Note: the PDK is modified. The flow below ran on IHP SG13G2 with a modified .lib file, in which the cells' delays, pin capacitances and power were randomly rescaled. The results are therefore not those of the original IHP SG13G2. The other PDK files (.lef, .gds, wire RC) are unchanged.

==> src/rtl/sysid_check_pkg.sv <==
// rtl/sysid_check_pkg.sv - shared types and constants for the system-ID check controller
package sysid_check_pkg;

   typedef enum logic [2:0] {
      IDLE,
      RD_ID,
      LAT_ID,
      RD_TS,
      LAT_TS,
      CHECK
   } state_t;

   localparam logic SYSID_ADDR_ID = 1'b0;
   localparam logic SYSID_ADDR_TS = 1'b1;
   localparam int   WAIT_CNT_W    = 16;

endpackage

==> src/rtl/sysid_read_port.sv <==
// rtl/sysid_read_port.sv - single Avalon-MM read: waitrequest handshake, fixed read latency, stall timeout
module sysid_read_port
   import sysid_check_pkg::*;
#(
   parameter int READ_LATENCY   = 1,
   parameter int TIMEOUT_CYCLES = 255
) (
   input  logic clock,
   input  logic reset,
   input  logic req,
   input  logic lat_en,
   input  logic avm_waitrequest,
   output logic avm_read,
   output logic accepted,
   output logic capture,
   output logic timeout
);

   localparam logic [WAIT_CNT_W-1:0] WAIT_LAST = WAIT_CNT_W'(TIMEOUT_CYCLES - 1);
   localparam logic [1:0] LAT_LAST = (READ_LATENCY > 0) ? 2'(READ_LATENCY - 1) : 2'd0;

   logic                  gap_q;
   logic [WAIT_CNT_W-1:0] wait_cnt;
   logic [1:0]            lat_cnt;

   // After a timeout the strobe drops for one cycle before the retry is issued
   assign avm_read = req && !gap_q;
   assign accepted = avm_read && !avm_waitrequest;
   assign timeout  = avm_read && avm_waitrequest && (wait_cnt == WAIT_LAST);
   assign capture  = (READ_LATENCY == 0) ? accepted : (lat_en && (lat_cnt == LAT_LAST));

   always_ff @(posedge clock) begin
      if (reset) begin
         gap_q    <= 1'b0;
         wait_cnt <= '0;
         lat_cnt  <= '0;
      end else begin
         gap_q <= timeout;
         if (!avm_read || accepted || timeout)
            wait_cnt <= '0;
         else
            wait_cnt <= wait_cnt + 1'b1;
         if (!lat_en)
            lat_cnt <= '0;
         else
            lat_cnt <= lat_cnt + 1'b1;
      end
   end

endmodule

==> src/rtl/sysid_check_ctrl.sv <==
// rtl/sysid_check_ctrl.sv - reads system-ID and timestamp words, compares them, reports pass/fail
// Optional SYSID_CHECK_PERIODIC_EN: re-run the check every 2^26 cycles while idle.
module sysid_check_ctrl
   import sysid_check_pkg::*;
#(
   parameter logic [31:0] EXPECTED_ID    = 32'h0000_0000,
   parameter logic [31:0] EXPECTED_TS    = 32'd1547560866,
   parameter int          READ_LATENCY   = 1,
   parameter int          TIMEOUT_CYCLES = 255,
   parameter int          MAX_RETRIES    = 2
) (
   input  logic        clock,
   input  logic        reset,
   input  logic        start,
   output logic        avm_address,
   output logic        avm_read,
   input  logic        avm_waitrequest,
   input  logic [31:0] avm_readdata,
   output logic        busy,
   output logic        done,
   output logic        id_ok,
   output logic        ts_ok,
   output logic        timeout_err,
   output logic [31:0] id_value,
   output logic [31:0] ts_value
);

   localparam logic [2:0] RETRY_MAX = 3'(MAX_RETRIES);

   state_t     state_q, state_d;
   logic [2:0] retry_q;
   logic       trigger, launch, req, lat_en, word_ts;
   logic       accepted, capture, timeout;
   logic       fail_to, retry_inc;

`ifdef SYSID_CHECK_PERIODIC_EN
   logic [31:0] per_cnt;

   always_ff @(posedge clock) begin
      if (reset)
         per_cnt <= '0;
      else
         per_cnt <= per_cnt + 1'b1;
   end

   assign trigger = start || (per_cnt[25:0] == 26'h3FF_FFFF);
`else
   assign trigger = start;
`endif

   // busy still covers the done cycle, so a start coinciding with done is dropped
   assign launch  = trigger && (state_q == IDLE) && !busy;
   assign req     = (state_q == RD_ID) || (state_q == RD_TS);
   assign lat_en  = (state_q == LAT_ID) || (state_q == LAT_TS);
   assign word_ts = (state_q == RD_TS) || (state_q == LAT_TS);
   assign avm_address = word_ts ? SYSID_ADDR_TS : SYSID_ADDR_ID;

   sysid_read_port #(
      .READ_LATENCY   (READ_LATENCY),
      .TIMEOUT_CYCLES (TIMEOUT_CYCLES)
   ) u_read_port (
      .clock           (clock),
      .reset           (reset),
      .req             (req),
      .lat_en          (lat_en),
      .avm_waitrequest (avm_waitrequest),
      .avm_read        (avm_read),
      .accepted        (accepted),
      .capture         (capture),
      .timeout         (timeout)
   );

   always_comb begin
      state_d   = state_q;
      fail_to   = 1'b0;
      retry_inc = 1'b0;
      case (state_q)
         IDLE:   if (launch) state_d = RD_ID;
         RD_ID, RD_TS: begin
            if (timeout) begin
               if (retry_q == RETRY_MAX) begin
                  fail_to = 1'b1;
                  state_d = IDLE;
               end else begin
                  retry_inc = 1'b1;
                  state_d   = RD_ID;
               end
            end else if (capture) begin
               state_d = (state_q == RD_ID) ? RD_TS : CHECK;
            end else if (accepted) begin
               state_d = (state_q == RD_ID) ? LAT_ID : LAT_TS;
            end
         end
         LAT_ID: if (capture) state_d = RD_TS;
         LAT_TS: if (capture) state_d = CHECK;
         CHECK:  state_d = IDLE;
         default: state_d = IDLE;
      endcase
   end

   always_ff @(posedge clock) begin
      if (reset) begin
         state_q     <= IDLE;
         retry_q     <= '0;
         busy        <= 1'b0;
         done        <= 1'b0;
         id_ok       <= 1'b0;
         ts_ok       <= 1'b0;
         timeout_err <= 1'b0;
         id_value    <= '0;
         ts_value    <= '0;
      end else begin
         state_q <= state_d;
         done    <= (state_q == CHECK) || fail_to;
         if (capture) begin
            if (word_ts)
               ts_value <= avm_readdata;
            else
               id_value <= avm_readdata;
         end
         if (launch) begin
            busy        <= 1'b1;
            retry_q     <= '0;
            id_ok       <= 1'b0;
            ts_ok       <= 1'b0;
            timeout_err <= 1'b0;
         end
         if (done)
            busy <= 1'b0;
         if (retry_inc && (retry_q != 3'h7))
            retry_q <= retry_q + 1'b1;
         if (state_q == CHECK) begin
            id_ok <= (id_value == EXPECTED_ID);
            ts_ok <= (ts_value == EXPECTED_TS);
         end
         if (fail_to) begin
            timeout_err <= 1'b1;
            id_ok       <= 1'b0;
            ts_ok       <= 1'b0;
         end
      end
   end

endmodule
==> config.mk <==
export PLATFORM = ihp-sg13g2
export DESIGN_NAME = sysid_check_ctrl
export DESIGN_NICKNAME = d
export VERILOG_FILES = /design/src/rtl/sysid_check_pkg.sv /design/src/rtl/sysid_read_port.sv /design/src/rtl/sysid_check_ctrl.sv
export SDC_FILE = /design/constraint.sdc
export NUM_CORES = 1
export LEC_CHECK = 0
export ABC_AREA = 1
export BUFFER_PORTS_ARGS = -buffer_cell sg13g2_buf_4
export CORE_MARGIN = 20
export CORE_UTILIZATION = 35
export DETAILED_ROUTE_END_ITERATION = 12
export LIB_FILES = /design/modified/sg13g2_stdcell_typ_1p20V_25C.lib
export PLACE_DENSITY_LB_ADDON = 0.08
export SYNTH_ARGS = -nofsm -noshare
export SYNTH_HDL_FRONTEND = slang
export SYNTH_SLANG_ARGS = --single-unit
export TNS_END_PERCENT = 20
==> constraint.sdc <==
create_clock -name clock -period 1.47 [get_ports clock]
set_input_delay 0.2205 -clock clock [delete_from_list [all_inputs] [get_ports clock]]
set_output_delay 0.2205 -clock clock [all_outputs]
set_load 0.01 [all_outputs]
==> ihp-sg13g2_excerpts/config.mk <==
# From ihp-sg13g2/config.mk (excerpt)
# The design's config.mk overrides what is set with ?=.
export DONT_USE_CELLS += \
sg13g2_lgcp_1 \
sg13g2_sighold \
sg13g2_slgcp_1 \
sg13g2_dfrbp_2
export IO_PLACER_V ?= Metal2
export IO_PLACER_H ?= Metal3
export MIN_ROUTING_LAYER    ?= Metal2
export MAX_ROUTING_LAYER    ?= Metal5
==> ihp-sg13g2_excerpts/tech.lef <==
# From ihp-sg13g2/lef/sg13g2_tech.lef (excerpt)
LAYER Metal2
  TYPE ROUTING ;
  DIRECTION VERTICAL ;
  PITCH 0.48 ;
  WIDTH 0.20 ;
END Metal2
LAYER Metal3
  TYPE ROUTING ;
  DIRECTION HORIZONTAL ;
  PITCH 0.42 ;
  WIDTH 0.20 ;
END Metal3
LAYER Metal4
  TYPE ROUTING ;
  DIRECTION VERTICAL ;
  PITCH 0.48 ;
  WIDTH 0.20 ;
END Metal4
LAYER Metal5
  TYPE ROUTING ;
  DIRECTION HORIZONTAL ;
  PITCH 0.42 ;
  WIDTH 0.20 ;
END Metal5
# From ihp-sg13g2/lef/sg13g2_stdcell.lef (excerpt)
SITE CoreSite
  CLASS CORE ;
  SIZE 0.48 BY 3.78 ;
END CoreSite
==> ihp-sg13g2_excerpts/setRC.tcl <==
# From ihp-sg13g2/setRC.tcl (excerpt)
# kohm/um and pF/um, for estimates until the routed wires are extracted.
set_layer_rc -layer Metal2 -resistance 2.53519E-03 -capacitance 1.69121E-04
set_layer_rc -layer Metal3 -resistance 1.54329E-03 -capacitance 1.82832E-04
set_layer_rc -layer Metal4 -resistance 6.31424E-04 -capacitance 1.66454E-04
set_layer_rc -layer Metal5 -resistance 6.84051E-04 -capacitance 8.57431E-05
set_wire_rc -signal -resistance 2.07259E-03 -capacitance 1.73072E-04
set_wire_rc -clock -resistance 2.48603E-03 -capacitance 1.44812E-04
==> ihp-sg13g2_excerpts/modified/cells.lib <==
/* Modified .lib (not the original IHP SG13G2 values) */
/* An excerpt, not the whole library; the values are the modified ones that the flow read. It holds,
   for a selection of cell families, the type with the most total area after synthesis (run 1). It
   also covers part of the worst setup path after synthesis (run 1). Delay tables are given for some
   arcs of that path, cut to the rows and columns near its slews and loads. Of an arc's conditions,
   only those that set its delay on the path are kept. The other tables are samples, cut to their
   first index points. Other cells, attributes and tables are omitted. */
/* /design/modified/sg13g2_stdcell_typ_1p20V_25C.lib (modified) */
library (sg13g2_stdcell_typ_1p20V_25C) {
  delay_model : table_lookup;
  capacitive_load_unit (1,pf);
  leakage_power_unit : "1pW";
  time_unit : "1ns";
  voltage_unit : "1V";
  nom_voltage : 1.2;
  power_lut_template (POWER_7x7ds1) {
    variable_1 : input_transition_time;
    variable_2 : total_output_net_capacitance;
  }
  lu_table_template (TIMING_DELAY_7x7ds1) {
    variable_1 : input_net_transition;
    variable_2 : total_output_net_capacitance;
  }
  power_lut_template (passive_POWER_7x1ds1) {
    variable_1 : input_transition_time;
  }
  cell (sg13g2_a21o_1) {
    area : 12.7008;
    cell_leakage_power : 289.682;
    pin (X) {
      direction : "output";
      function : "((A1*A2)+B1)";
      timing () {
        related_pin : "A1";
        timing_sense : positive_unate;
        timing_type : combinational;
        when : "!B1";
        cell_fall (TIMING_DELAY_7x7ds1) {
          index_1 ("0.0186, 0.0966, 0.174");
          index_2 ("0.001, 0.0234");
          values ( \
            "0.0938719, 0.158783", \
            "0.124352, 0.189955", \
            "0.144843, 0.212243" \
          );
        }
      }
    }
    pin (A1) {
      direction : "input";
      capacitance : 0.00252735;
    }
    pin (A2) {
      direction : "input";
      capacitance : 0.00261083;
    }
    pin (B1) {
      direction : "input";
      capacitance : 0.00244742;
    }
  }
  cell (sg13g2_and3_1) {
    area : 12.7008;
    cell_leakage_power : 215.593;
    pin (X) {
      direction : "output";
      function : "(A*B*C)";
      timing () {
        related_pin : "A";
        timing_sense : positive_unate;
        timing_type : combinational;
        cell_rise (TIMING_DELAY_7x7ds1) {
          index_1 ("0.0186, 0.0966");
          index_2 ("0.001, 0.0234, 0.039");
          values ( \
            "0.0620313, 0.114201, 0.144535", \
            "0.083973, 0.136494, 0.167028" \
          );
        }
      }
    }
    pin (A) {
      direction : "input";
      capacitance : 0.00197786;
    }
    pin (B) {
      direction : "input";
      capacitance : 0.00196124;
    }
    pin (C) {
      direction : "input";
      capacitance : 0.00196753;
    }
  }
  cell (sg13g2_buf_2) {
    area : 9.072;
    cell_leakage_power : 328.596;
    pin (X) {
      direction : "output";
      function : "A";
    }
    pin (A) {
      direction : "input";
      capacitance : 0.00233114;
    }
  }
  cell (sg13g2_buf_4) {
    area : 14.5152;
    pin (X) {
      direction : "output";
      function : "A";
      timing () {
        related_pin : "A";
        timing_sense : positive_unate;
        timing_type : combinational;
        cell_fall (TIMING_DELAY_7x7ds1) {
          index_1 ("0.0186, 0.0966");
          index_2 ("0.001, 0.0936");
          values ( \
            "0.0530779, 0.107649", \
            "0.0848683, 0.140297" \
          );
        }
      }
    }
    pin (A) {
      direction : "input";
      capacitance : 0.00329491;
    }
  }
  cell (sg13g2_dfrbpq_1) {
    area : 48.9888;
    cell_leakage_power : 490.095;
    pin (Q) {
      direction : "output";
      function : "IQ";
      timing () {
        related_pin : "CLK";
        timing_sense : non_unate;
        timing_type : rising_edge;
        cell_fall (TIMING_DELAY_7x7ds1) {
          index_1 ("0.0186, 0.0966");
          index_2 ("0.0234, 0.039");
          values ( \
            "0.234212, 0.272979", \
            "0.276475, 0.315395" \
          );
        }
      }
    }
    pin (CLK) {
      direction : "input";
      capacitance : 0.00268659;
      internal_power () {
        rise_power (passive_POWER_7x1ds1) {
          index_1 ("0.0186, 0.0966");
          values ( \
            "0.00762229, 0.00735574" \
          );
        }
      }
    }
    pin (D) {
      direction : "input";
      capacitance : 0.00137703;
    }
    pin (RESET_B) {
      direction : "input";
      capacitance : 0.00493406;
    }
    ff (IQ,IQN) {
      clear : "RESET_B'";
      clocked_on : "CLK";
      next_state : "D";
    }
  }
  cell (sg13g2_inv_1) {
    area : 5.4432;
    cell_leakage_power : 71.8236;
    pin (Y) {
      direction : "output";
      function : "!(A)";
      internal_power () {
        related_pin : "A";
        rise_power (POWER_7x7ds1) {
          index_1 ("0.0186, 0.0966");
          index_2 ("0.001, 0.0234");
          values ( \
            "0.000941389, 0.00121057", \
            "0.00094111, 0.00106073" \
          );
        }
      }
    }
    pin (A) {
      direction : "input";
      capacitance : 0.0025807;
    }
  }
  cell (sg13g2_inv_8) {
    area : 18.144;
    pin (Y) {
      direction : "output";
      function : "!(A)";
      timing () {
        related_pin : "A";
        timing_sense : negative_unate;
        timing_type : combinational;
        cell_rise (TIMING_DELAY_7x7ds1) {
          index_1 ("0.0186, 0.0966");
          index_2 ("0.001, 0.1872");
          values ( \
            "0.0138819, 0.0719337", \
            "0.0255422, 0.107963" \
          );
        }
      }
    }
    pin (A) {
      direction : "input";
      capacitance : 0.0202056;
    }
  }
  cell (sg13g2_nand2_1) {
    area : 7.2576;
    cell_leakage_power : 88.5577;
    pin (Y) {
      direction : "output";
      function : "!(A*B)";
      internal_power () {
        related_pin : "B";
        rise_power (POWER_7x7ds1) {
          index_1 ("0.0186, 0.0966, 0.174");
          index_2 ("0.001, 0.0234, 0.039");
          values ( \
            "0.00117007, 0.00125857, 0.00124377", \
            "0.00107857, 0.00117692, 0.00118003", \
            "0.00114835, 0.00113993, 0.00116218" \
          );
        }
      }
    }
    pin (A) {
      direction : "input";
      capacitance : 0.00196243;
    }
    pin (B) {
      direction : "input";
      capacitance : 0.00202512;
    }
  }
  cell (sg13g2_nand3_1) {
    area : 9.072;
    pin (Y) {
      direction : "output";
      function : "!(A*B*C)";
      timing () {
        related_pin : "C";
        timing_sense : negative_unate;
        timing_type : combinational;
        cell_fall (TIMING_DELAY_7x7ds1) {
          index_1 ("0.0186, 0.0966");
          index_2 ("0.001, 0.0234, 0.039");
          values ( \
            "0.0422918, 0.14246, 0.211228", \
            "0.0613407, 0.165585, 0.234721" \
          );
        }
      }
    }
    pin (A) {
      direction : "input";
      capacitance : 0.00195824;
    }
    pin (B) {
      direction : "input";
      capacitance : 0.00204645;
    }
    pin (C) {
      direction : "input";
      capacitance : 0.00202584;
    }
  }
  cell (sg13g2_nor2_1) {
    area : 7.2576;
    cell_leakage_power : 92.0451;
    pin (Y) {
      direction : "output";
      function : "!(A+B)";
      timing () {
        related_pin : "A";
        timing_sense : negative_unate;
        timing_type : combinational;
        cell_rise (TIMING_DELAY_7x7ds1) {
          index_1 ("0.0186, 0.0966");
          index_2 ("0.001, 0.0234");
          values ( \
            "0.0474011, 0.195396", \
            "0.07414, 0.230565" \
          );
        }
      }
    }
    pin (A) {
      direction : "input";
      capacitance : 0.00279743;
    }
    pin (B) {
      direction : "input";
      capacitance : 0.00268554;
    }
  }
  cell (sg13g2_o21ai_1) {
    area : 9.072;
    cell_leakage_power : 217.821;
    pin (Y) {
      direction : "output";
      function : "!((A1+A2)*B1)";
      timing () {
        related_pin : "A1";
        timing_sense : negative_unate;
        timing_type : combinational;
        cell_rise (TIMING_DELAY_7x7ds1) {
          index_1 ("0.0186, 0.0966, 0.174");
          index_2 ("0.001, 0.0234, 0.039");
          values ( \
            "0.0568153, 0.190083, 0.281336", \
            "0.0810461, 0.217627, 0.309121", \
            "0.0968014, 0.2412, 0.333029" \
          );
        }
      }
    }
    pin (A1) {
      direction : "input";
      capacitance : 0.00232637;
    }
    pin (A2) {
      direction : "input";
      capacitance : 0.00230501;
    }
    pin (B1) {
      direction : "input";
      capacitance : 0.00221464;
    }
  }
  cell (sg13g2_or4_1) {
    area : 14.5152;
    cell_leakage_power : 203.539;
    pin (X) {
      direction : "output";
      function : "(A+B+C+D)";
      timing () {
        related_pin : "A";
        timing_sense : positive_unate;
        timing_type : combinational;
        cell_rise (TIMING_DELAY_7x7ds1) {
          index_1 ("0.0186, 0.0966");
          index_2 ("0.001, 0.0234, 0.039");
          values ( \
            "0.041881, 0.0850584, 0.112453", \
            "0.0685906, 0.111673, 0.139077" \
          );
        }
      }
    }
    pin (A) {
      direction : "input";
      capacitance : 0.00212204;
    }
    pin (B) {
      direction : "input";
      capacitance : 0.00204766;
    }
    pin (C) {
      direction : "input";
      capacitance : 0.0020208;
    }
    pin (D) {
      direction : "input";
      capacitance : 0.00195348;
    }
  }
  cell (sg13g2_tiehi) {
    area : 7.2576;
    cell_leakage_power : 52.8402;
    pin (L_HI) {
      direction : "output";
      function : "1";
    }
  }
  cell (sg13g2_xnor2_1) {
    area : 14.5152;
    cell_leakage_power : 257.092;
    pin (Y) {
      direction : "output";
      function : "!(A^B)";
      timing () {
        related_pin : "A";
        timing_sense : non_unate;
        timing_type : combinational;
        cell_rise (TIMING_DELAY_7x7ds1) {
          index_1 ("0.0186, 0.0966, 0.174");
          index_2 ("0.001, 0.0234");
          values ( \
            "0.0462367, 0.158453", \
            "0.0696471, 0.185796", \
            "0.0841901, 0.209412" \
          );
        }
      }
    }
    pin (A) {
      direction : "input";
      capacitance : 0.00387904;
    }
    pin (B) {
      direction : "input";
      capacitance : 0.00351093;
    }
  }
}
# results with the modified .lib
; ---- Use of the excerpt's cells after synthesis (run 1)
[synth_cell_usage]
columns = cell_type, count, total_area_um2
row1 = dfrbpq_1, 94, 4604.9
row2 = inv_1, 201, 1094.1
row3 = nand2_1, 138, 1001.5
row4 = nand3_1, 77, 698.5
row5 = a21o_1, 21, 266.7
row6 = o21ai_1, 27, 244.9
row7 = buf_2, 12, 108.9
row8 = buf_4, 5, 72.6
row9 = nor2_1, 10, 72.6
row10 = xnor2_1, 5, 72.6
row11 = inv_8, 1, 18.1
row12 = or4_1, 1, 14.5
row13 = and3_1, 1, 12.7
row14 = tiehi, 1, 7.3
row15 = types not in the excerpt (16), 79, 798.3
row16 = total, 673, 9088.3

; ---- Worst setup path after synthesis (run 1), arc by arc
; No wires, ideal clock.
[synth_path_start]
path_type = flip-flop to flip-flop
launch_clock_arrival_ns = 0.0000
[synth_arcs]
columns = cell_type, pins, edge_in_out, input_slew_ns, fanout, output_load_pF, arc_delay_ns
row1 = dfrbpq_1, CLK -> Q, rise -> fall, 0.0000, 3, 0.0237, 0.2250
row2 = inv_8, A -> Y, fall -> rise, 0.0892, 6, 0.0148, 0.0304
row3 = nand2_2, A -> Y, rise -> fall, 0.0236, 2, 0.0047, 0.0276
row4 = inv_1, A -> Y, fall -> rise, 0.0241, 3, 0.0062, 0.0317
row5 = nand2_1, A -> Y, rise -> fall, 0.0291, 1, 0.0025, 0.0295
row6 = inv_1, A -> Y, fall -> rise, 0.0217, 2, 0.0120, 0.0453
row7 = nand2_1, A -> Y, rise -> fall, 0.0480, 1, 0.0025, 0.0338
row8 = inv_1, A -> Y, fall -> rise, 0.0243, 3, 0.0062, 0.0317
row9 = nand3_1, C -> Y, rise -> fall, 0.0291, 1, 0.0032, 0.0546
row10 = buf_4, A -> X, fall -> fall, 0.0432, 6, 0.0201, 0.0744
row11 = inv_4, A -> Y, fall -> rise, 0.0264, 3, 0.0078, 0.0198
row12 = nand2_2, A -> Y, rise -> fall, 0.0146, 3, 0.0070, 0.0294
row13 = a21o_1, A1 -> X, fall -> fall, 0.0252, 1, 0.0025, 0.1009
row14 = inv_1, A -> Y, fall -> rise, 0.0268, 1, 0.0014, 0.0201
[synth_capture]
arrival_ns = 0.7542
required_time_ns = 1.3429
slack_ns = 0.5886

# results with the modified .lib
==> flow_summary_export.csv, run 1 <==
group,metric,value,unit
synthesis,synth_top_area_cell,"dfrbpq_1",
die,die_w,201,µm
timing,rsz0062_at_grt,"no",
flow_run,cap_violations,0,
synthesis,synth_comb_area_leader,"simple AND/OR/NAND/NOR gates",
global_routing,grt_pass1_wl,29000,µm
timing,skew,3.74,ps
synthesis,synth_top_area_frac,0.507,
timing,slew_violations,0,
pwr,power,6620,µW
clocking,cts_root_buffer,"buf_8",
synthesis,synth-simple-area-share,0.262,
critical_path,setup.worst_path.start,"state_q[0]$_SDFFE_PP0P_",
critical_path,arrival,1280,ps
clocking,clock_path_buffers,2,
clocking,post-cts-setup-buffer-count,0,
synthesis,ys_seq_elements,94,
final_layout,final_common_cell,"inv_1",
timing,max_freq,0.857,GHz
clocking,cts-hold-fix-buffers,0,
placed_design,dp_hpwl,15400,µm
timing,period_minus_slack,1170,ps
critical_path,worstSetupEndpointType,"flop",
final_layout,drive_gt1_frac,0.168,
die,die_h,201,µm
worst_hold_path,hp-start,"reset",
die,rows,41,
clocking,clkSinkCount,94,
placed_design,portBuffers,106,
routing,vias,4288,
synthesis,synth_area,9090,µm²
timing,finalHoldWorstSlack,158,ps
routing,remaining_drc_errors,0,
synthesis,netlist_instances,673,
timing,fin_crit_sh,0.794,
timing,drv_fanout,1,
worst_hold_path,holdCritPathClass,"in -> reg",
timing,setup_viol,0,
clocking,clkLatencyLatePin,240,ps
die,start_util,0.365,
global_routing,antenna_found_initial,0,
synthesis,synth_xor_area_frac,0.0112,
clocking,cts_resized,0,
global_routing,grt_max_degree,17,
clocking,h-tree-depth,4,
die,core,24900,µm²
critical_path,worst_ep_required_time,1580,ps
pwr,powerDensity,551,nW/µm²
routing,drt-initial-drc-count,162,
die,taps,0,
routing,first_pass_iters,4,
pwr,vdd_ir_drop_max,0.0255,V
routing,drt-wirelength-per-cell,20.7,µm
routing,vias_per_cell,4.80,
synthesis,synth_compound_gate_area_share,0.0573,
global_routing,grt.total_usage,0.0637,
clocking,clk_pin_slew,20,ps
routing,final_antenna_net_count,0,
synthesis,ys_warn_count,1,
synthesis,avgSynthCellArea,13.5,µm²
run_status,violations,"fanout limit",
global_routing,grt_overflow,0,
timing,hold_violations,0,
die,top_level_ports,107,
timing,worst_slew_pin_slew,234,ps
run_status,outcome,"finished with violations",
synthesis,synth_cell_type_count,30,
routing,wirelength,18500,µm
placed_design,routabilityCongestion,0.517,
pwr,p_leak,0.866,µW
timing,max-slew-margin-rel,0.907,
synthesis,post_synth_mux_area_share,0,
critical_path,r2r_start,"state_q[0]$_SDFFE_PP0P_",
die,dieArea,40500,µm²
clocking,cts_buffers,17,
final_layout,final_cell_mix,"inv_1 (203), nand2_1 (138), buf_4 (106)",
final_layout,area_growth,32.2,%
synthesis,ys_seq_area_frac,0.507,
final_layout,n_fill_cell,1534,
synthesis,ys_top_cells_by_area,"dfrbpq_1 (51%), inv_1 (12%), nand2_1 (11%), nand3_1 (7.7%), a21o_1 (2.9%)",
final_layout,fin_nets,930,
critical_path,critPathLaunchType,"flop",
final_layout,antennaDiodeCount,0,
critical_path,crit_type,"reg -> reg",
critical_path,path_max_fanout,8,
global_routing,grt_pass1_vias,4632,
timing,setup_tns,0,ps
clocking,cts_tree,"built",
## synth_stat cells, drive strengths merged
| master | number |
|---|---|
| nand2 | 148 |
| xor2 | 2 |
| dfrbpq | 94 |
| nand4 | 18 |
| nor2 | 14 |
| and3 | 1 |
| buf | 28 |
| xnor2 | 5 |
| inv | 212 |
| or4 | 1 |
| nor4 | 5 |
| nor3 | 3 |
| nand3 | 77 |
| nor2b | 2 |
| tiehi | 1 |
| nand2b | 8 |
| a21o | 21 |
| a21oi | 1 |
| nand3b | 4 |
| o21ai | 27 |
| or2 | 1 |
## through the flow
step	instances	worst slack [ps]	area, µm²	utilization
floorplan	766	589	9760	-
global placement	875	369	11300	0.451
detailed placement	875	306	11300	0.451
CTS	894	300	12000	0.482
global route	894	190	12000	0.482
finish	894	304	12000	0.482
## logic make-up (layout without fill, tap and decap cells)
kind of cell    Yosys count  in the layout
simple gates            282            282
compound gates           49             49
other cells               1             94
flops                    94             94
buf+inv                 240            368
xor+xnor                  7              7
## worst max-delay path, cell delays in order, from the launching register on
cell and delay, ps:
dfrbpq_1 230, nor2_2 100, nand2_1 70, inv_1 30, nand2_1 150, inv_4 50, buf_1 90, buf_1 130
o21ai_1 70, a21o_1 110, inv_1 20
## state kept, by name (all words and copies together), names as in the netlist
signal and flops:
ts_value 32, id_ok 1, u_read_port.gap_q 1, busy 1, u_read_port.wait_cnt 16, state_q 3, u_read_port.lat_cnt 2, id_value 32
done 1, timeout_err 1, ts_ok 1, retry_q 3
## power by group
part | internal [µW] | switching (µW)
logic | 650 | 1010
clock network | 1050 | 725
registers | 2930 | 246
## final cells by class
| type | count | area [µm²] | share of cell area |
|---|---|---|---|
| sequential | 94 | 4600 | 0.383 |
| multi-input combinational | 338 | 3010 | 0.250 |
| timing repair buffer | 137 | 1770 | 0.147 |
| inverter | 212 | 1190 | 0.0992 |
| clock buffer | 17 | 749 | 0.0624 |
| tie | 94 | 682 | 0.0568 |
| clock inverter | 2 | 10.9 | 0.000906 |
## final timing paths
kind / slack (ps) / cells after the start / endpoint
setup / recovery: 300 / 10 / ts_value[25]$_SDFFE_PP0P_
hold / removal: 160 / 3 / timeout_err$_SDFFE_PP0P_
setup reg to reg: 300 / 10 / ts_value[25]$_SDFFE_PP0P_
hold reg to reg: 310 / 2 / busy$_SDFFE_PP0P_
## layer usage
layer,wire (µm),vias to the layer above,GRT usage,share of wire
Metal5,0,-,0,0
Metal4,199,0,0,0.011
Metal3,8470,47,0.106,0.46
Metal2,9800,1815,0.154,0.53
Metal1,-,2426,-,-
(Power assumes the default switching activity.)
==> run 2: changes to the inputs <==
==> constraint.sdc (replaced) <==
create_clock -name clock -period 1 [get_ports clock]
set_input_delay 0.15 -clock clock [delete_from_list [all_inputs] [get_ports clock]]
set_output_delay 0.15 -clock clock [all_outputs]
set_load 0.01 [all_outputs]
# results with the modified .lib
==> run 2 against run 1 <==
The flow still finishes with violations (fanout limit). Sequential power rose by 47%. Combinational power up 55%. First-iteration DRC count shrank 8.6%. Total power increased by 49%. Clock-buffer cell count unchanged. Critical path depth down 6. Via count grew 1.4%. Die area stayed put. Clock skew up 1.6 ps. Largest power group unchanged.
==> flow_summary_export.csv, run 2 (synthesis gave the netlist of run 1 again) <==
group,metric,value,unit
run_status,outcome,"finished with violations",
run_status,violations,"fanout limit",
pwr,p_leak,0.851,µW
flow_run,cap_violations,0,
global_routing,grt_util_metal3,0.105,
routing,remaining_drc_errors,0,
critical_path,r2r_end,"state_q[0]$_SDFFE_PP0P_",
critical_path,worstSetupEndpointType,"output pin",
die,die_w,201,µm
routing,vias_per_cell,4.72,
routing,vias,4348,
worst_hold_path,hp-start,"reset",
pwr,power,9880,µW
clocking,clock_path_buffers,2,
timing,worst_slew_pin_slew,206,ps
global_routing,use_metal2,0.159,
worst_hold_path,holdCritPathClass,"in -> reg",
global_routing,grt-busiest-layer,"Metal2",
timing,max-slew-margin-rel,0.918,
global_routing,grt_max_degree,17,
global_routing,grt_overflow,0,
critical_path,worst_ep_required_time,850,ps
final_layout,final_cell_mix,"inv_1 (202), nand2_1 (132), buf_4 (113)",
final_layout,finish.utilization,0.497,
final_layout,reg_top3,"id_value (32), ts_value (32), u_read_port.wait_cnt (16)",
routing,wl_metal3,8160,µm
routing,wirelength,18700,µm
clocking,cts_tree,"built",
routing,first_pass_iters,4,
critical_path,path_max_fanout,4,
die,start_util,0.365,
timing,hold_violations,0,
global_routing,antenna_found_initial,0,
timing,period_minus_slack,927,ps
clocking,clk_pin_slew,20,ps
routing,drt-initial-drc-count,148,
clocking,clkSinkCount,94,
clocking,cts_root_buffer,"buf_8",
routing,final_antenna_net_count,0,
pwr,vdd_ir_drop_max,0.0154,V
timing,skew,5.36,ps
die,rows,41,
final_layout,area_growth,36.4,%
critical_path,arrival,780,ps
global_routing,use_metal4,0,
placed_design,dp_hpwl,15800,µm
global_routing,grt.total_usage,0.0645,
final_layout,drive_gt1_frac,0.202,
critical_path,critPathLaunchType,"flop",
worst_hold_path,whs_path_depth,3,
critical_path,crit_type,"reg -> out",
clocking,h-tree-depth,4,
die,top_level_ports,107,
final_layout,multi_input_area,3040,µm²
final_layout,regArea,4620,µm²
timing,slew_violations,0,
routing,drt-wirelength-per-cell,20.3,µm
critical_path,rr_worst_depth,13,
timing,setup_viol,0,
die,taps,0,
clocking,cts_buffers,17,
die,core,24900,µm²
timing,rsz0062_at_grt,"yes",
routing,metal2Wirelength,10400,µm
routing,metal4_length,153,µm
global_routing,grt_pass1_vias,4660,
die,dieArea,40500,µm²
placed_design,routabilityCongestion,0.516,
timing,drv_fanout,1,
critical_path,r2r_start,"state_q[2]$_SDFFE_PP0P_",
clocking,clkLatencyLatePin,230,ps
timing,max_freq,1.08,GHz
final_layout,antennaDiodeCount,0,
global_routing,grt_pass1_wl,29600,µm
die,die_h,201,µm
worst_hold_path,min_to,"done$_SDFF_PP0_",
critical_path,r2r_setup_slack,70,ps
final_layout,final_common_cell,"inv_1",
placed_design,portBuffers,106,
timing,fin_crit_sh,0.927,
final_layout,fin_nets,958,
final_layout,n_fill_cell,1552,
pwr,powerDensity,797,nW/µm²
## run 2: cell types whose count changed in the layout (fill, tap and decap cells not counted), moves of 2 or more
| cell | before | now |
|---|---|---|
| dfrbpq_1 | 94 | 88 |
| nand2_1 | 138 | 132 |
| nor2_2 | 4 | 6 |
| buf_2 | 1 | 11 |
| nor2_1 | 10 | 8 |
| buf_4 | 106 | 113 |
| buf_1 | 30 | 37 |
| dfrbpq_2 | 0 | 6 |
| buf_8 | 1 | 5 |
| nand2_2 | 10 | 16 |
## run 2: report_power, final
group | internal, µW | switching [µW] | total (µW)
combinational | 1050 | 1520 | 2570
clock | 1550 | 1080 | 2630
sequential | 4320 | 364 | 4680
total | 6920 | 2960 | 9880
## run 2: final cells by class
type,count,area share
inverter,212,0.0966
clock buffer,17,0.0605
clock inverter,2,0.000878
tie,94,0.0550
timing repair buffer,165,0.170
sequential,94,0.372
multi-input combinational,338,0.245
## run 2: worst max path at each step
stage / start / endpoint / slack (ps) / cells after the start
final: state_q[0]$_SDFFE_PP0P_ / avm_address / 70 / 4
after global routing: u_read_port.wait_cnt[4]$_SDFF_PP0_ / state_q[0]$_SDFFE_PP0P_ / -7 / 10
after CTS: state_q[0]$_SDFFE_PP0P_ / ts_value[4]$_SDFFE_PP0P_ / 3 / 9
after detailed placement: state_q[0]$_SDFFE_PP0P_ / ts_value[4]$_SDFFE_PP0P_ / -4 / 9
after global placement: state_q[0]$_SDFFE_PP0P_ / ts_value[8]$_SDFFE_PP0P_ / 40 / 9
after floorplan: state_q[2]$_SDFFE_PP0P_ / done$_SDFF_PP0_ / 120 / 13
## run 2: routing by layer
layer / part of all wire / up-vias
Metal5: 0 / -
Metal4: 0.0082 / 0
Metal3: 0.44 / 37
Metal2: 0.56 / 1832
Metal1: - / 2479
## run 2: repair_timing
action | 4_1_cts | 5_1_grt
setup endpoints to repair | 8 | 78
setup buffers | 0 | 4
pin swaps | 0 | 6
gates resized for setup | 2 | 29
hold buffers | 0 | 0
## run 2: worst max-delay path, cell delays in order, from the launching register on
cell      delay, ps
dfrbpq_2        220
nor2_2           80
nand2_1          60
o21ai_1          70
buf_4           120
## run 2: stage by stage
step           cell area (µm²)  std cells  TNS (ps)  worst slack (ps)  hold WS [ps]
6_report                 12400        922         0              72.5          91.4
2_1_floorplan             9760        766         0               119           255
3_3_place_gp             11500        899         0              41.9           305
5_1_grt                  12400        922     -10.6             -6.72          72.0
3_5_place_dp             11500        899     -3.53             -3.53           310
4_1_cts                  12300        918         0              2.89          73.4
==> run 3: changes to the inputs <==
--- a/config.mk
+++ b/config.mk
@@ -11,7 +11,7 @@
 export CORE_UTILIZATION = 35
 export DETAILED_ROUTE_END_ITERATION = 12
 export LIB_FILES = /design/modified/sg13g2_stdcell_typ_1p20V_25C.lib
-export PLACE_DENSITY_LB_ADDON = 0.08
+export PLACE_DENSITY_LB_ADDON = 0.1
 export SYNTH_ARGS = -nofsm -noshare
 export SYNTH_HDL_FRONTEND = slang
 export SYNTH_SLANG_ARGS = --single-unit
# results with the modified .lib
==> run 3 against run 2 <==
The run still ends with fanout limit unresolved. Worst hold slack about the same. Sequential power hardly changed. Global-route usage shrank 0.058 points. Sequential share of layout area decreased by 0.21 points. Flip-flop and latch count stayed put. Clock power hardly changed. Non-clock buffer count up 7. Critical path depth grew 6. Critical endpoint is now done$_SDFF_PP0_. Maximum frequency is 2.3% lower.
==> flow_summary_export.csv, run 3 (synthesis gave the netlist of run 1 again) <==
group,metric,value,unit
critical_path,crit_type,"reg -> reg",
placed_design,dpl_cell_area,11600,µm²
critical_path,arrival,1060,ps
final_layout,reg_top3,"id_value (32), ts_value (32), u_read_port.wait_cnt (16)",
routing,vias,4423,
critical_path,r2r_end,"done$_SDFF_PP0_",
global_routing,grt_pass1_wl,29300,µm
global_routing,grt-busiest-layer,"Metal2",
timing,finalHoldWorstSlack,91.4,ps
die,rows,41,
timing,rsz0062_at_grt,"yes",
critical_path,path_max_fanout,6,
timing,hold_violations,0,
die,die_h,201,µm
routing,metal4_length,236,µm
timing,worst_slew_pin_slew,166,ps
routing,final_antenna_net_count,0,
global_routing,use_metal4,0.000774,
clocking,cts_root_buffer,"buf_8",
pwr,vdd_ir_drop_max,0.0132,V
clocking,clk_pin_slew,20,ps
placed_design,pre_cts_slack,-12.3,ps
placed_design,routabilityCongestion,0.511,
die,top_level_ports,107,
critical_path,cpPeakStageDelay,200,ps
timing,fin_ws,50.4,ps
run_status,violations,"fanout limit",
global_routing,grt_pass1_vias,4647,
timing,slew_violations,0,
placed_design,dp_hpwl,15700,µm
routing,vias_per_cell,4.76,
placed_design,dp_cells,900,
routing,drt-wirelength-per-cell,20.4,µm
critical_path,path_cells,"nand3_1 > inv_2 > nand2_2 > nor2_2 > nand3_1 > buf_8 > inv_4 > nand2_2 > a21o_1 > inv_1",
routing,wirelength,18900,µm
routing,drt-initial-drc-count,176,
final_layout,final_common_cell,"inv_1",
final_layout,antennaDiodeCount,0,
clocking,clkSinkCount,94,
clocking,clock_path_buffers,2,
final_layout,drive_gt1_frac,0.197,
die,core,24900,µm²
timing,max-slew-margin-rel,0.934,
final_layout,multi_input_area,3030,µm²
routing,first_pass_iters,4,
worst_hold_path,whs_path_depth,3,
global_routing,grt.total_usage,0.0640,
clocking,clkLatencyLatePin,240,ps
global_routing,antenna_found_initial,0,
clocking,cts_tree,"built",
clocking,h-tree-depth,4,
clocking,cts_buffers,17,
timing,setup_viol,0,
global_routing,use_metal2,0.161,
global_routing,grt_util_metal3,0.101,
pwr,powerDensity,794,nW/µm²
routing,metal2Wirelength,10500,µm
timing,setup_tns,0,ps
critical_path,worst_ep_required_time,1110,ps
timing,period_minus_slack,950,ps
routing,remaining_drc_errors,0,
critical_path,critPathLaunchType,"flop",
routing,wl_metal3,8180,µm
final_layout,design_area,12500,µm²
critical_path,r2r_setup_slack,50,ps
flow_run,cap_violations,0,
die,dieArea,40500,µm²
timing,fin_crit_sh,0.950,
timing,drv_fanout,1,
final_layout,area_growth,37.1,%
run_status,outcome,"finished with violations",
worst_hold_path,holdCritPathClass,"in -> reg",
timing,skew,5.41,ps
clocking,cts-hold-fix-buffers,0,
placed_design,portBuffers,106,
timing,max_freq,1.05,GHz
die,start_util,0.365,
final_layout,n_fill_cell,1554,
worst_hold_path,min_to,"timeout_err$_SDFFE_PP0P_",
final_layout,instances_no_fill,929,
die,die_w,201,µm
global_routing,grt_max_degree,17,
final_layout,regArea,4610,µm²
critical_path,rr_worst_depth,10,
critical_path,worstSetupEndpointType,"flop",
die,taps,0,
critical_path,r2r_start,"u_read_port.wait_cnt[5]$_SDFF_PP0_",
final_layout,final_cell_mix,"inv_1 (199), nand2_1 (135), buf_4 (111)",
global_routing,grt_overflow,0,
critical_path,slowest_stage,"dfrbpq_1",
final_layout,fin_nets,965,
worst_hold_path,hp-start,"reset",
pwr,p_leak,0.848,µW
==> run 3: cell count changes in the layout (fill, tap and decap cells not counted), moves of 2 or more <==
cell,change
dfrbpq_1,+2
buf_2,-3
buf_8,+2
inv_1,-3
buf_4,-2
inv_2,+3
nand2_2,-3
buf_1,+10
dfrbpq_2,-2
nand2_1,+3
==> run 3: stage by stage <==
step,total power [µW],util
6_report,9890,0.500
5_1_grt,10600,0.500
4_1_cts,10000,0.494
3_5_place_dp,7330,0.464
3_3_place_gp,7270,0.464
2_1_floorplan,5880,-
==> run 3: cell type report <==
type                    instances  share of cell area
clock buffers                  17              0.0602
flip-flops and latches         94               0.370
tie cells                      94              0.0548
inverters                     212              0.0966
clock inverters                 2            0.000874
repair buffers                172               0.174
multi-input cells             338               0.243
==> run 3: worst max-delay path, delay by kind of cell, from the launching register on <==
family,cells,cell delay (ps)
buffers and inverters,4,160
AOI/OAI and AO/OA,1,110
and+or+nand+nor,5,360
DFF,1,200
==> run 3: worst max path at each step <==
| stage | startpoint | end | slack [ps] | cells past startpoint |
|---|---|---|---|---|
| global placement | state_q[2]$_SDFFE_PP0P_ | u_read_port.wait_cnt[10]$_SDFF_PP0_ | 30 | 14 |
| CTS | state_q[0]$_SDFFE_PP0P_ | avm_address | 20 | 4 |
| floorplan | state_q[2]$_SDFFE_PP0P_ | done$_SDFF_PP0_ | 120 | 13 |
| global route | u_read_port.wait_cnt[5]$_SDFF_PP0_ | state_q[1]$_SDFFE_PP0P_ | -30 | 11 |
| finish | u_read_port.wait_cnt[5]$_SDFF_PP0_ | done$_SDFF_PP0_ | 50 | 10 |
| detailed placement | state_q[2]$_SDFFE_PP0P_ | id_value[17]$_SDFFE_PP0P_ | -10 | 8 |
==> run 3: timing repair <==
item / CTS / global route
endpoints found under the setup margin: 21 / 36
setup buffers: 0 / 10
pin swaps: 0 / 6
resized for setup: 3 / 20
==> run 3: metal layers <==
metal	vias up	part of all wire
Metal2	1879	0.56
Metal3	44	0.43
Metal5	-	0
Metal1	2500	-
Metal4	0	0.012
==> run 3: report_power, final <==
part           internal (µW)  switching [µW]
registers               4320             362
logic                   1070            1530
clock network           1550            1070
total                   6930            2960
